==> src/rtl/pmu_evcond_pkg.sv <==
// Shared types and field layout for the PMU event conditioner.
// The channel config word packs select, detection mode, prescale and enable
// into bits [14:0]; everything above bit 14 reads back as zero.
package pmu_evcond_pkg;

  // Detection mode applied to the selected raw line
  typedef enum logic [1:0] {
    EV_LEVEL = 2'b00,
    EV_RISE  = 2'b01,
    EV_FALL  = 2'b10,
    EV_BOTH  = 2'b11
  } ev_mode_e;

  // Field layout inside the config word
  localparam int SEL_LSB   = 0;
  localparam int SEL_W     = 8;
  localparam int MODE_LSB  = 8;
  localparam int MODE_W    = 2;
  localparam int PRESC_LSB = 10;
  localparam int PRESC_W   = 4;
  localparam int EN_BIT    = 14;
  localparam int CFG_W     = 15;

  // Stored channel configuration, MSB first so it maps 1:1 onto bits [14:0]
  typedef struct packed {
    logic                en;
    logic [PRESC_W-1:0]  presc;
    ev_mode_e            mode;
    logic [SEL_W-1:0]    sel;
  } evcond_cfg_t;

  // Unpack the meaningful low bits of a written word into the config struct
  function automatic evcond_cfg_t cfg_unpack(input logic [CFG_W-1:0] w);
    evcond_cfg_t c;
    c.sel   = w[SEL_LSB +: SEL_W];
    c.mode  = ev_mode_e'(w[MODE_LSB +: MODE_W]);
    c.presc = w[PRESC_LSB +: PRESC_W];
    c.en    = w[EN_BIT];
    return c;
  endfunction

  // Qualifier: turn the current and previous sample into an event bit
  function automatic logic ev_qualify(input ev_mode_e mode, input logic cur,
                                      input logic prev);
    logic q;
    case (mode)
      EV_LEVEL: q = cur;
      EV_RISE:  q = cur & ~prev;
      EV_FALL:  q = ~cur & prev;
      EV_BOTH:  q = cur ^ prev;
      default:  q = 1'b0;
    endcase
    return q;
  endfunction

endpackage

==> src/rtl/pmu_evcond_channel.sv <==
// One conditioned output channel: config register, edge/level qualifier,
// 4-bit prescaler and the registered event output.
// A config write always wins over a same-cycle event and restarts the count.
module pmu_evcond_channel
  import pmu_evcond_pkg::*;
#(
  parameter int N_IN = 32
) (
  input  logic             clk_i,
  input  logic             rstn_i,
  input  logic [N_IN-1:0]  in_q_i,
  input  logic [N_IN-1:0]  in_prev_i,
  input  logic             we_i,
  input  logic [CFG_W-1:0] wdata_i,
  output logic [CFG_W-1:0] cfg_o,
  output logic             event_o
);

  // Only the low $clog2(N_IN) select bits address the input vector
  localparam int IDX_W = $clog2(N_IN);

  evcond_cfg_t          cfg_q, cfg_d;
  logic [PRESC_W-1:0]   cnt_q, cnt_d;
  logic                 ev_q, ev_d;
  logic [IDX_W-1:0]     idx;
  logic                 cur, prev, qual;

  assign idx = cfg_q.sel[IDX_W-1:0];

  // Pick the selected line; an index past the last input never qualifies
  always_comb begin
    cur  = 1'b0;
    prev = 1'b0;
    if (32'(idx) < N_IN) begin
      cur  = in_q_i[idx];
      prev = in_prev_i[idx];
    end
  end

  assign qual = ev_qualify(cfg_q.mode, cur, prev);

  // Next-state: write, disable, prescaled emit, or hold
  always_comb begin
    cfg_d = cfg_q;
    cnt_d = cnt_q;
    ev_d  = 1'b0;
    if (we_i) begin
      cfg_d = cfg_unpack(wdata_i);
      cnt_d = '0;
    end else if (!cfg_q.en) begin
      cnt_d = '0;
    end else if (qual) begin
      if (cnt_q == cfg_q.presc) begin
        ev_d  = 1'b1;
        cnt_d = '0;
      end else begin
        cnt_d = cnt_q + 1'b1;
      end
    end
  end

  // Channel state registers
  always_ff @(posedge clk_i or negedge rstn_i) begin
    if (!rstn_i) begin
      cfg_q <= '0;
      cnt_q <= '0;
      ev_q  <= 1'b0;
    end else begin
      cfg_q <= cfg_d;
      cnt_q <= cnt_d;
      ev_q  <= ev_d;
    end
  end

  assign cfg_o   = cfg_q;
  assign event_o = ev_q;

endmodule

==> src/rtl/pmu_event_conditioner.sv <==
// PMU event conditioner top: input sampling stage (optionally preceded by a
// 2-flop synchronizer when PMU_EVCOND_SYNC_EN is defined), one conditioning
// channel per PMU counter, and the combinational config readback mux.
module pmu_event_conditioner
  import pmu_evcond_pkg::*;
#(
  parameter int N_IN      = 32,
  parameter int N_OUT     = 9,
  parameter int REG_WIDTH = 32
) (
  input  logic                     clk_i,
  input  logic                     rstn_i,
  input  logic [N_IN-1:0]          raw_events_i,
  input  logic                     cfg_we_i,
  input  logic [$clog2(N_OUT)-1:0] cfg_idx_i,
  input  logic [REG_WIDTH-1:0]     cfg_wdata_i,
  output logic [REG_WIDTH-1:0]     cfg_rdata_o,
  output logic [N_OUT-1:0]         events_o
);

  localparam int IDX_W = $clog2(N_OUT);

  logic [N_IN-1:0]  in_d;
  logic [N_IN-1:0]  in_q;
  logic [N_IN-1:0]  in_prev_q;
  logic [CFG_W-1:0] ch_cfg [N_OUT];

`ifdef PMU_EVCOND_SYNC_EN
  logic [N_IN-1:0] sync1_q;
  logic [N_IN-1:0] sync2_q;

  // Two-flop synchronizer for raw lines coming from other clock domains
  always_ff @(posedge clk_i or negedge rstn_i) begin
    if (!rstn_i) begin
      sync1_q <= '0;
      sync2_q <= '0;
    end else begin
      sync1_q <= raw_events_i;
      sync2_q <= sync1_q;
    end
  end

  assign in_d = sync2_q;
`else
  assign in_d = raw_events_i;
`endif

  // Sample stage: current and previous value feed every channel's qualifier
  always_ff @(posedge clk_i or negedge rstn_i) begin
    if (!rstn_i) begin
      in_q      <= '0;
      in_prev_q <= '0;
    end else begin
      in_q      <= in_d;
      in_prev_q <= in_q;
    end
  end

  // Bits above the config field are don't-care on write
  generate
    if (REG_WIDTH > CFG_W) begin : g_unused_wdata
      logic unused_wdata_hi;
      assign unused_wdata_hi = ^cfg_wdata_i[REG_WIDTH-1:CFG_W];
    end
  endgenerate

  for (genvar g = 0; g < N_OUT; g++) begin : g_ch
    pmu_evcond_channel #(
      .N_IN (N_IN)
    ) u_ch (
      .clk_i     (clk_i),
      .rstn_i    (rstn_i),
      .in_q_i    (in_q),
      .in_prev_i (in_prev_q),
      .we_i      (cfg_we_i && (cfg_idx_i == IDX_W'(g))),
      .wdata_i   (cfg_wdata_i[CFG_W-1:0]),
      .cfg_o     (ch_cfg[g]),
      .event_o   (events_o[g])
    );
  end

  // Readback of the addressed channel; out-of-range index reads zero
  always_comb begin
    cfg_rdata_o = '0;
    for (int i = 0; i < N_OUT; i++) begin
      if (cfg_idx_i == IDX_W'(i)) begin
        cfg_rdata_o = REG_WIDTH'(ch_cfg[i]);
      end
    end
  end

endmodule

==> config.mk <==
export PLATFORM = ihp-sg13g2
export DESIGN_NAME = pmu_event_conditioner
export DESIGN_NICKNAME = d
export VERILOG_FILES = /design/src/rtl/pmu_evcond_pkg.sv /design/src/rtl/pmu_evcond_channel.sv /design/src/rtl/pmu_event_conditioner.sv
export SDC_FILE = /design/constraint.sdc
export NUM_CORES = 1
export LEC_CHECK = 0
export BUFFER_PORTS_ARGS = -buffer_cell sg13g2_buf_4
export CAP_MARGIN = 15
export CORE_MARGIN = 24
export CORE_UTILIZATION = 45
export CTS_CLUSTER_SIZE = 6
export DETAILED_ROUTE_END_ITERATION = 16
export GPL_ROUTABILITY_DRIVEN = 0
export HOLD_SLACK_MARGIN = 0.08
export RECOVER_POWER = 25
export SKIP_CTS_REPAIR_TIMING = 1
export SYNTH_ARGS = -nofsm -noshare
export SYNTH_HDL_FRONTEND = slang
export SYNTH_SLANG_ARGS = --single-unit
==> constraint.sdc <==
create_clock -name clk_i -period 4.6 [get_ports clk_i]
set_input_delay 0.46 -clock clk_i [delete_from_list [all_inputs] [get_ports clk_i]]
set_output_delay 0.46 -clock clk_i [all_outputs]
set_load 0.02 [all_outputs]
==> metrics.md, run 1 <==
| Metric | Value |
|---|---|
| Hold/Removal Path Class | flop to flop |
| I/O Buffers | 77 |
| Nets | 1,578 |
| Total number of vias | 11,310 |
| Cell variety after synth | 40 |
| DRC violations left | 0 |
| # setup viols final | 0 |
| Final period util | 57.45% |
| I/O pins | 112 |
| Pwr dens | 249.1 nW/um^2 |
| Reg-to-reg critical path endpoint | g_ch[0].u_ch.cnt_q[0] |
| # fillers | 3,563 |
| Synthesis Warnings | 1 |
| Crit end category | flop |
| 1st-pass router iterations | 4 |
| FMAX | 0.3784 GHz |
| Clock Tree Root | buf_8 |
| Reg-to-reg setup timing slack | 1.96 ns |
| Max-fanout violation count | 0 |
| Final Hold Vio Count | 0 |
| CTS Buf Count | 50 |
| CP cell instances | buf_1 > buf_1 > mux4_1 > mux4_1 > and2_1 > a21oi_1 > nand3b_1 > o21ai_1 > mux2_1 > and2_1 |
| Most frequent cells in the layout | 244 x dfrbpq_1, 207 x buf_1, 192 x mux2_1, 143 x mux4_1, 61 x nand2_1 |
| Final TNS setup | 0 ns |
| Final Critical Period | 2.643 ns |
| Largest net degree at the start of global routing | 9 |
| Fin. max-slew vios | 0 |
| Die footprint | 93,600 sq um |
| Post-DP HPWL | 48.20 mm |
| CP delay by family, top | multiplexers |
| Die H | 305.9 um |
| Clk buf depth | 3 |
| Mapped Cells | 1,421 |
| Max VDD drop | 0.003282 V |
| Avg Inst Size Synth | 21.07 sq um |
| Clock Latency Late Sink | 0.33 ns |
| DRT Wirelength | 60.84 mm |
| CP arrival | 2.85 ns |
| Synthesized cell area | 29,940 sq um |
| Slowest cell on the critical path | buf_1 |
| Vias in the first global route | 11,760 |
| Max Cap Violations | 0 |
| WP depth | 10 |
| CTS tree | built |
| Final std cells w/o fill | 1,513 |
| Initial core utilization | 45.86% |
| Drt wl/cell | 40.21 um |
| Die width | 305.9 um |
| CP max FO | 8 |
| Initial antenna violation count | 0 |
| Tap Cells | 0 |
| Status | finished, final reports clean |
| DP Cell Count | 1,455 |
| Area delta synth->final | 5.751% |
| CP Data Required Time | 4.81 ns |
| Initial DRC Count | 602 |
| Worst setup startpoint | g_ch[0].u_ch.cfg_o[2] |
| Post-layout util | 48.50% |
| ANT nets after route | 0 |
| Row cnt | 67 |
| Layout cell share with drive strength beyond 1 | 7.535% |
| RSZ-0062 raised after global routing | false |
| Yosys reg bits | 244 |
| Reg clk slew, reported paths | 0.02 ns |
| # diodes | 0 |
| Critical path class | flop to flop |
| Clock net sink count | 244 |
| Gr usage total | 8.348% |
| First-pass GRT wire length | 90.86 mm |
| Largest stage delay on the critical path | 0.39 ns |
| Startpoint Class | flop |
| Setup Skew | 0.01035 ns |
| Crit path capture | g_ch[0].u_ch.cnt_q[0] |
| Commonest non-fill, non-tap cell in the layout | dfrbpq_1 |
| Vias/cell | 7.476 |
| Worst slew margin | 71.24% |
| Worst slew pin tran | 0.7212 ns |
| Gr ovfl total | 0 |
| Worst reg-to-reg path cell count | 10 |
| Sequential fraction of the synthesis area | 39.93% |
| Post-synth top flop | dfrbpq_1 |
| Clock H-tree levels | 3 |
| Worst Path Buf+Inv | 2 |
| Standby leakage power | 2337 nW |
| Reg2reg start | g_ch[0].u_ch.cfg_o[2] |
| Core ar. | 65,280 sq um |
==> cell type report <==
class | instances | area [sq um] | share of cell area (%)
inverter | 18 | 97.98 | 0.3095
tie | 17 | 123.4 | 0.3897
timing repair buffer | 283 | 2605 | 8.229
clock buffer | 57 | 2390 | 7.547
sequential | 244 | 11950 | 37.75
clock inverter | 1 | 7.258 | 0.02292
multi-input combinational | 893 | 14480 | 45.75
==> worst register-to-register path: cells and delay by family (launching register included) <==
family / cells / stage delay (ns)
buffers and inverters: 2 / 0.76
AND/OR/NAND/NOR: 3 / 0.28
flip-flops: 1 / 0.33
AO/OA/AOI/OAI: 2 / 0.37
multiplexers: 3 / 0.78
==> per-layer routing <==
metal / global-route usage (%) / vias up / wire length, um
Metal5: 0 / - / 0
Metal4: 0.3504 / 0 / 2427
Metal2: 20.55 / 5374 / 31750
Metal3: 13.25 / 314 / 26660
Metal1: - / 5623 / -
==> metrics by stage <==
stage | area (sq um) | total power, mW | hold WS (ns) | worst slack, ns
detailed placement | 29270 | 5.499 | 0.2116 | 1.963
CTS | 31670 | 7.887 | 0.1875 | 1.937
finish | 31660 | 7.886 | 0.2158 | 1.957
global route | 31660 | 8.143 | 0.2261 | 1.816
floorplan | 30060 | 5.274 | 0.1922 | 2.773
global placement | 29270 | 5.456 | 0.2084 | 1.973
==> where the power goes <==
| group | internal [mW] | switching [mW] | total (mW) |
|---|---|---|---|
| clock | 1.65 | 0.743 | 2.39 |
| combinational | 1.12 | 0.826 | 1.95 |
| sequential | 3.27 | 0.269 | 3.54 |
==> logic make-up after synthesis <==
| family | share of synthesized area, % |
|---|---|
| AOI/OAI and AO/OA | 5.369 |
| xor gates and xnor gates | 1.745 |
| buffers and inverters | 11.67 |
| DFF | 39.93 |
| muxes | 29.84 |
| other | 0.02424 |
| and+or+nand+nor | 11.42 |
==> how the worst min path moves through the flow <==
| stage | start | endpoint | slack [ns] | cells past startpoint |
|---|---|---|---|---|
| 6_report | in_q[8] | in_prev_q[8] | 0.22 | 0 |
| 5_1_grt | in_q[8] | in_prev_q[8] | 0.23 | 0 |
| 3_3_place_gp | in_q[20] | in_prev_q[20] | 0.21 | 0 |
| 4_1_cts | raw_events_i[20] | in_q[20] | 0.19 | 1 |
| 3_5_place_dp | in_q[8] | in_prev_q[8] | 0.21 | 0 |
| 2_1_floorplan | in_q[10] | in_prev_q[10] | 0.19 | 0 |
==> state kept, by name (all words and copies together) (netlist names) <==
signal and flops:
g_ch.u_ch.event_o 9, in_q 32, in_prev_q 32, g_ch.u_ch.cfg_o 135
g_ch.u_ch.cnt_q 36
==> cells in the mapped netlist (7+ instances only) <==
cell type    n  area share (%)
dfrbpq_1   244              40
mux2_1     192              12
mux4_1     143              18
buf_1       98             2.4
buf_4       67             3.2
buf_2       61             1.8
nand2_1     61             1.5
a22oi_1     56             2.0
nor2_1      54             1.3
o21ai_1     46             1.4
and2_1      44             1.3
nand4_1     35             1.3
nand2b_1    34             1.0
a21oi_1     32            0.97
xnor2_1     32             1.6
buf_8       28             2.2
nor2b_1     25            0.76
inv_1       18            0.33
nor3_1      18            0.55
nor4_1      18            0.65
nand3_1     17            0.52
or2_1       16            0.48
nand3b_1    14            0.59
a221oi_1    11            0.53
buf_16      11             1.7
or4_1        9            0.44
a21o_1       7            0.30
or3_1        7            0.30
No activity file was read; power rests on OpenSTA's default activity.
==> run 2, diff against run 1 <==
--- a/config.mk
+++ b/config.mk
@@ -13,6 +13,7 @@
 export DETAILED_ROUTE_END_ITERATION = 16
 export GPL_ROUTABILITY_DRIVEN = 0
 export HOLD_SLACK_MARGIN = 0.08
+export PLACE_DENSITY = 0.65
 export RECOVER_POWER = 25
 export SKIP_CTS_REPAIR_TIMING = 1
 export SYNTH_ARGS = -nofsm -noshare
==> constraint.sdc (replaced) <==
create_clock -name clk_i -period 2.4 [get_ports clk_i]
set_input_delay 0.24 -clock clk_i [delete_from_list [all_inputs] [get_ports clk_i]]
set_output_delay 0.24 -clock clk_i [all_outputs]
set_load 0.02 [all_outputs]
==> run 2 against run 1 <==
  * Combinational power is 92% higher
  * Setup slack worse by 1.7 ns
  * Core utilization is 1.2 points higher
  * Clock skew is 0.00097 ns higher
  * Global-route usage is 0.069 points higher
  * Die area stayed put
  * Sequential share of layout area is 0.93 points lower
  * Clock power is 92% higher
  * Clock-buffer cell count stayed put
  * Critical path type unchanged
  * Critical endpoint is now g_ch[5].u_ch.cnt_q[1]
  * Largest cell class unchanged
==> metrics.md, run 2 (same netlist as run 1, synthesis figures left out) <==
| Metric | Value |
|---|---|
| Status | finished, final reports clean |
| Gr ovfl total | 0 (unchanged) |
| CP cell instances | buf_1 > mux4_1 > mux2_1 > mux4_1 > nor2_1 > a221oi_1 > or2_2 > o21ai_1 |
| WHS Endpoint | g_ch[0].u_ch.cfg_o[4] |
| # fillers | 3,534 (-0.81%) |
| Clk pwr share | 30.2% (about the same) |
| Startpoint Class | flop |
| Critical path's most frequent cell | mux4_1 |
| Die H | 305.9 um (unchanged) |
| Largest net degree at the start of global routing | 9 (unchanged) |
| Reg-to-reg critical path endpoint | g_ch[5].u_ch.cnt_q[1] |
| Worst reg-to-reg path cell count | 8 (-2) |
| CP Data Required Time | 2.60 ns (-2.21 ns) |
| Seq pwr share | 45.2% (+0.3 points) |
| Fin. max-slew vios | 0 (unchanged) |
| Max reg flops | 135 (unchanged) |
| Total number of vias | 11,710 (+3.5%) |
| Multi-input gate area | 14,480 sq um (unchanged) |
| Core ar. | 65,280 sq um (unchanged) |
| I/O pins | 112 (unchanged) |
| Crit end category | flop |
| Clk buf depth | 3 (unchanged) |
| Die width | 305.9 um (unchanged) |
| Final period util | 87.40% (+30 points) |
| CP arrival | 2.30 ns (-0.55 ns) |
| Max VDD drop | 0.008948 V (+170%) |
| Vias in the first global route | 11,750 (-0.068%) |
| Largest stage delay on the critical path | 0.32 ns (-0.07 ns) |
| Vias/cell | 7.460 (-0.21%) |
| FMAX | 0.4768 GHz (+26%) |
| RSZ-0062 raised after global routing | false |
| CTS tree | built |
| Post-DP HPWL | 49.11 mm (+1.9%) |
| Worst slew margin | 81.03% (+9.8 points) |
| Clock H-tree levels | 3 (unchanged) |
| Overall power | 15.19 mW (+93%) |
| Gr usage total | 8.417% (+0.069 points) |
| CP max FO | 8 (unchanged) |
| Clock net sink count | 244 (unchanged) |
| 1st-pass router iterations | 5 (+1) |
| Max-fanout violation count | 0 (unchanged) |
| Max Cap Violations | 0 (unchanged) |
| Nets | 1,635 (+3.6%) |
| Standby leakage power | 2304 nW (-1.4%) |
| ANT nets after route | 0 (unchanged) |
| Worst setup startpoint | g_ch[5].u_ch.cfg_o[0] |
| Sw frac | 23.30% (about the same) |
| Share of total power in combinational logic | 24.7% (about the same) |
| I/O Buffers | 77 (unchanged) |
| Hold/Removal Path Class | input port to flop |
| Hold Crit Depth | 2 (+2) |
| Reg-to-reg setup timing slack | 0.30 ns (-1.65 ns) |
| Switching power | 3.540 mW (+93%) |
| Critical path class | flop to flop |
| Reg area | 11,950 sq um (unchanged) |
| Worst slew pin tran | 0.4758 ns (-0.2454 ns) |
| Die footprint | 93,600 sq um (unchanged) |
| Post-layout util | 49.72% (+1.2 points) |
| Drt wl/cell | 39.21 um (-2.5%) |
| Clock Tree Root | buf_8 |
| Initial DRC Count | 789 (+31%) |
| Place WS | 0.3401 ns (-1.623 ns) |
| Tap Cells | 0 (unchanged) |
| Reg2reg start | g_ch[5].u_ch.cfg_o[0] |
| Final TNS setup | 0 ns (unchanged) |
| Worst Slack Setup Final | 0.3025 ns (-1.655 ns) |
| Cell area after placement | 29,480 sq um (+0.73%) |
| First-pass GRT wire length | 91.21 mm (+0.38%) |
| # setup viols final | 0 (unchanged) |
| Row cnt | 67 (unchanged) |
| Final Critical Period | 2.097 ns (-0.5452 ns) |
| Area delta synth->final | 8.418% |
| DRC violations left | 0 (unchanged) |
| Clock Latency Late Sink | 0.33 ns (about the same) |
| Layout cell share with drive strength beyond 1 | 8.344% (+0.81 points) |
| # diodes | 0 (unchanged) |
| Pwr dens | 468.0 nW/um^2 (+88%) |
| DRT Wirelength | 61.56 mm (+1.2%) |
| Fin area | 32,460 sq um (+2.5%) |
| Setup Skew | 0.01132 ns (+0.0009659 ns) |
| Final Hold Vio Count | 0 (unchanged) |
| Initial core utilization | 45.86% (unchanged) |
| Commonest non-fill, non-tap cell in the layout | dfrbpq_1 |
| Most frequent cells in the layout | 244 x dfrbpq_1, 211 x buf_1, 192 x mux2_1, 143 x mux4_1, 61 x nand2_1 |
| Reg clk slew, reported paths | 0.02 ns (about the same) |
| P_int | 11.65 mW (+93%) |
| Initial antenna violation count | 0 (unchanged) |
| CTS Buf Count | 50 (unchanged) |
| Slowest cell on the critical path | dfrbpq_1 |
| Hold Path Origin | cfg_wdata_i[4] |
## run 2: cell types whose count changed in the layout (fill, tap and decap cells not counted)
cell	before	now
dlygate4sd3_1	0	36
buf_2	0	12
buf_4	44	49
buf_1	207	211
## run 2: critical path: cells and delay by family, from the launching register on
family	cells	cell delay, ns
mux	3	0.71
flops	1	0.32
buf+inv	1	0.32
compound gates	2	0.28
simple gates	2	0.33
## run 2: layout make-up
cell class              count  area share, %
flip-flops and latches    244          36.83
inverters                  18         0.3018
clock buffers              57          7.362
multi-input cells         893          44.62
tie cells                  17         0.3801
repair buffers            340          10.49
clock inverters             1        0.02236
## run 2: worst max path at each step
stage | end | slack, ns | cells after the start
final | g_ch[5].u_ch.cnt_q[1] | 0.30 | 8
after global routing | g_ch[5].u_ch.cnt_q[1] | 0.17 | 8
after CTS | g_ch[5].u_ch.cnt_q[1] | 0.32 | 8
after detailed placement | g_ch[5].u_ch.cnt_q[1] | 0.34 | 8
after global placement | g_ch[5].u_ch.cnt_q[1] | 0.42 | 7
after floorplan | g_ch[1].u_ch.cnt_q[2] | 0.86 | 11
## run 2: metrics by stage
stage                     hold slack, ns  instances
after global routing             0.08033       1570
after CTS                       -0.03941       1534
after detailed placement          0.2148       1476
after global placement            0.2091       1476
after floorplan                   0.1922       1437
final                             0.1177       1570
## run 2: power groups by stage
stage	Clock [mW]	Combinational, mW	Sequential [mW]
floorplan	0	3.64	6.47
global placement	0	3.62	6.88
detailed placement	0	3.68	6.89
CTS	4.60	3.70	6.85
global route	4.76	4.00	6.93
finish	4.58	3.75	6.86
## run 2: routing by layer
| layer | vias to the layer above | track usage (%) | wire length (um) |
|---|---|---|---|
| Metal4 | 7 | 0.05916 | 2305 |
| Metal2 | 5573 | 20.91 | 32000 |
| Metal1 | 5746 | - | - |
| Metal5 | - | 0 | 53 |
| Metal3 | 386 | 13.44 | 27200 |
==> run 3, diff against run 2 <==
--- a/config.mk
+++ b/config.mk
@@ -8,12 +8,12 @@
 export BUFFER_PORTS_ARGS = -buffer_cell sg13g2_buf_4
 export CAP_MARGIN = 15
 export CORE_MARGIN = 24
-export CORE_UTILIZATION = 45
+export CORE_UTILIZATION = 62
 export CTS_CLUSTER_SIZE = 6
 export DETAILED_ROUTE_END_ITERATION = 16
 export GPL_ROUTABILITY_DRIVEN = 0
 export HOLD_SLACK_MARGIN = 0.08
-export PLACE_DENSITY = 0.65
+export PLACE_DENSITY = 0.83
 export RECOVER_POWER = 25
 export SKIP_CTS_REPAIR_TIMING = 1
 export SYNTH_ARGS = -nofsm -noshare
==> constraint.sdc (replaced) <==
create_clock -name clk_i -period 2.5 [get_ports clk_i]
set_input_delay 0.25 -clock clk_i [delete_from_list [all_inputs] [get_ports clk_i]]
set_output_delay 0.25 -clock clk_i [all_outputs]
set_load 0.02 [all_outputs]
==> run 3 against run 2 <==
  * Routed wire length is 2.4% higher
  * Final cell count is 0.45% lower
  * Clock power decreased by 4.6%
  * Critical path type unchanged
  * Via count grew 5.1%
==> metrics.md, run 3 (same netlist as run 1, synthesis figures left out) <==
| Metric | Value |
|---|---|
| Status | finished, final reports clean |
| Worst Path Buf+Inv | 1 (unchanged) |
| Crit end category | flop |
| Fin. max-slew vios | 0 (unchanged) |
| Vias/cell | 7.872 (+5.5%) |
| Reg clk slew, reported paths | 0.02 ns (about the same) |
| Die width | 267.8 um (-12%) |
| CP Data Required Time | 2.70 ns (+0.10 ns) |
| Nets | 1,628 (-0.43%) |
| CP delay by family, top | multiplexers |
| Slowest cell on the critical path | o21ai_1 |
| DP Cell Count | 1,473 (-0.20%) |
| Drt wl/cell | 40.35 um (+2.9%) |
| Final Hold Vio Count | 0 (unchanged) |
| Largest stage delay on the critical path | 0.37 ns (+0.05 ns) |
| Setup Skew | 0.01641 ns (+0.005091 ns) |
| Final std cells w/o fill | 1,563 (-0.45%) |
| CTS Buf Count | 50 (unchanged) |
| Critical path's most frequent cell | mux2_1 |
| I/O Buffers | 77 (unchanged) |
| Worst slew margin | 71.95% (-9.1 points) |
| CP cell instances | buf_4 > mux4_1 > mux2_1 > and3_1 > nor4_2 > a21oi_1 > o21ai_1 > mux2_1 > and2_1 |
| # diodes | 0 (unchanged) |
| Cell area after placement | 29,470 sq um (about the same) |
| Max reg flops | 135 (unchanged) |
| Total number of vias | 12,300 (+5.1%) |
| Largest net degree at the start of global routing | 9 (unchanged) |
| Post-DP HPWL | 47.32 mm (-3.6%) |
| Initial DRC Count | 1,119 (+42%) |
| Hold/Removal Path Class | input port to flop |
| First-pass GRT wire length | 92.65 mm (+1.6%) |
| Most frequent cells in the layout | 244 x dfrbpq_1, 209 x buf_1, 192 x mux2_1, 143 x mux4_1, 61 x nand2_1 |
| Clock H-tree levels | 3 (unchanged) |
| Pwr dens | 451.5 nW/um^2 (-3.5%) |
| Area delta synth->final | 8.163% |
| # setup viols final | 0 (unchanged) |
| Core ar. | 47,260 sq um (-28%) |
| DRC violations left | 0 (unchanged) |
| Die footprint | 71,690 sq um (-23%) |
| FMAX | 0.4557 GHz (-4.4%) |
| Critical path class | flop to flop |
| CP max FO | 8 (unchanged) |
| Row cnt | 57 (-15%) |
| Final period util | 87.77% (+0.37 points) |
| I/O pins | 112 (unchanged) |
| Clock Latency Late Sink | 0.32 ns (about the same) |
| Tap Cells | 0 (unchanged) |
| Final TNS setup | 0 ns (unchanged) |
| Max Cap Violations | 0 (unchanged) |
| Clk buf depth | 3 (unchanged) |
| Vias in the first global route | 11,760 (+0.068%) |
| Layout cell share with drive strength beyond 1 | 8.317% (-0.027 points) |
| RSZ-0062 raised after global routing | false |
| Standby leakage power | 1207 nW (-48%) |
| Fin area | 32,380 sq um (-0.23%) |
| Commonest non-fill, non-tap cell in the layout | dfrbpq_1 |
| CP arrival | 2.40 ns (+0.10 ns) |
| 1st-pass router iterations | 4 (-1) |
| Hold_ws | 0.1310 ns (+0.01329 ns) |
| Die H | 267.8 um (-12%) |
| Clock net sink count | 244 (unchanged) |
| Max-fanout violation count | 0 (unchanged) |
| Gr ovfl total | 0 (unchanged) |
| Gr usage total | 11.07% (+2.7 points) |
| DRT Wirelength | 63.06 mm (+2.4%) |
| ANT nets after route | 0 (unchanged) |
| Final Critical Period | 2.194 ns (+0.09671 ns) |
| Startpoint Class | flop |
| Clock Tree Root | buf_8 |
| Initial core utilization | 63.35% (+17 points) |
| Initial antenna violation count | 0 (unchanged) |
| Worst slew pin tran | 0.7034 ns (+0.2277 ns) |
| CTS tree | built |
| # fillers | 1,965 (-44%) |
| Max VDD drop | 0.008421 V (-5.9%) |
-- run 3: power breakdown --
| group | total (mW) | switching (mW) | internal (mW) |
|---|---|---|---|
| Sequential | 6.61 | 0.583 | 6.02 |
| Combinational | 3.64 | 1.52 | 2.12 |
| Clock | 4.37 | 1.34 | 3.03 |
-- run 3: final timing paths --
| path | start | endpoint | slack (ns) | cells after the start |
|---|---|---|---|---|
| setup / recovery | g_ch[0].u_ch.cfg_o[2] | g_ch[0].u_ch.cnt_q[0] | 0.31 | 9 |
| hold / removal | cfg_wdata_i[14] | g_ch[7].u_ch.cfg_o[14] | 0.13 | 2 |
| setup reg to reg | g_ch[0].u_ch.cfg_o[2] | g_ch[0].u_ch.cnt_q[0] | 0.31 | 9 |
| hold reg to reg | in_q[22] | in_prev_q[22] | 0.21 | 0 |
| max in group asynchronous | rstn_i | g_ch[2].u_ch.event_o | 1.24 | 5 |
| min in group asynchronous | rstn_i | in_prev_q[28] | 0.47 | 2 |
-- run 3: worst reg2reg max path, stage delays in order (launching register included) --
cell and delay [ns]:
dfrbpq_1 0.34, buf_4 0.26, mux4_1 0.26, mux2_1 0.13
and3_1 0.10, nor4_2 0.19, a21oi_1 0.11, o21ai_1 0.37
mux2_1 0.25, and2_1 0.07
-- run 3: layout make-up --
cell class | instances | area [sq um] | area share [%]
tie cells | 17 | 123.4 | 0.3810
inverters | 18 | 97.98 | 0.3026
repair buffers | 333 | 3328 | 10.28
clock inverters | 1 | 7.258 | 0.02241
flip-flops and latches | 244 | 11950 | 36.91
clock buffers | 57 | 2390 | 7.379
multi-input cells | 893 | 14480 | 44.73
-- run 3: layer usage --
layer	wire, um	track usage, %
Metal4	4706	0.7808
Metal3	25790	15.90
Metal5	89	0
Metal2	32470	29.09
-- run 3: through the flow --
stage,total power [mW],worst slack (ns),utilization (%)
2_1_floorplan,9.705,0.9617,-
3_3_place_gp,10.01,0.3979,62.36
3_5_place_dp,10.14,0.3439,62.36
4_1_cts,14.53,0.3408,67.43
5_1_grt,15.03,0.1909,68.52
6_report,14.62,0.3058,68.52
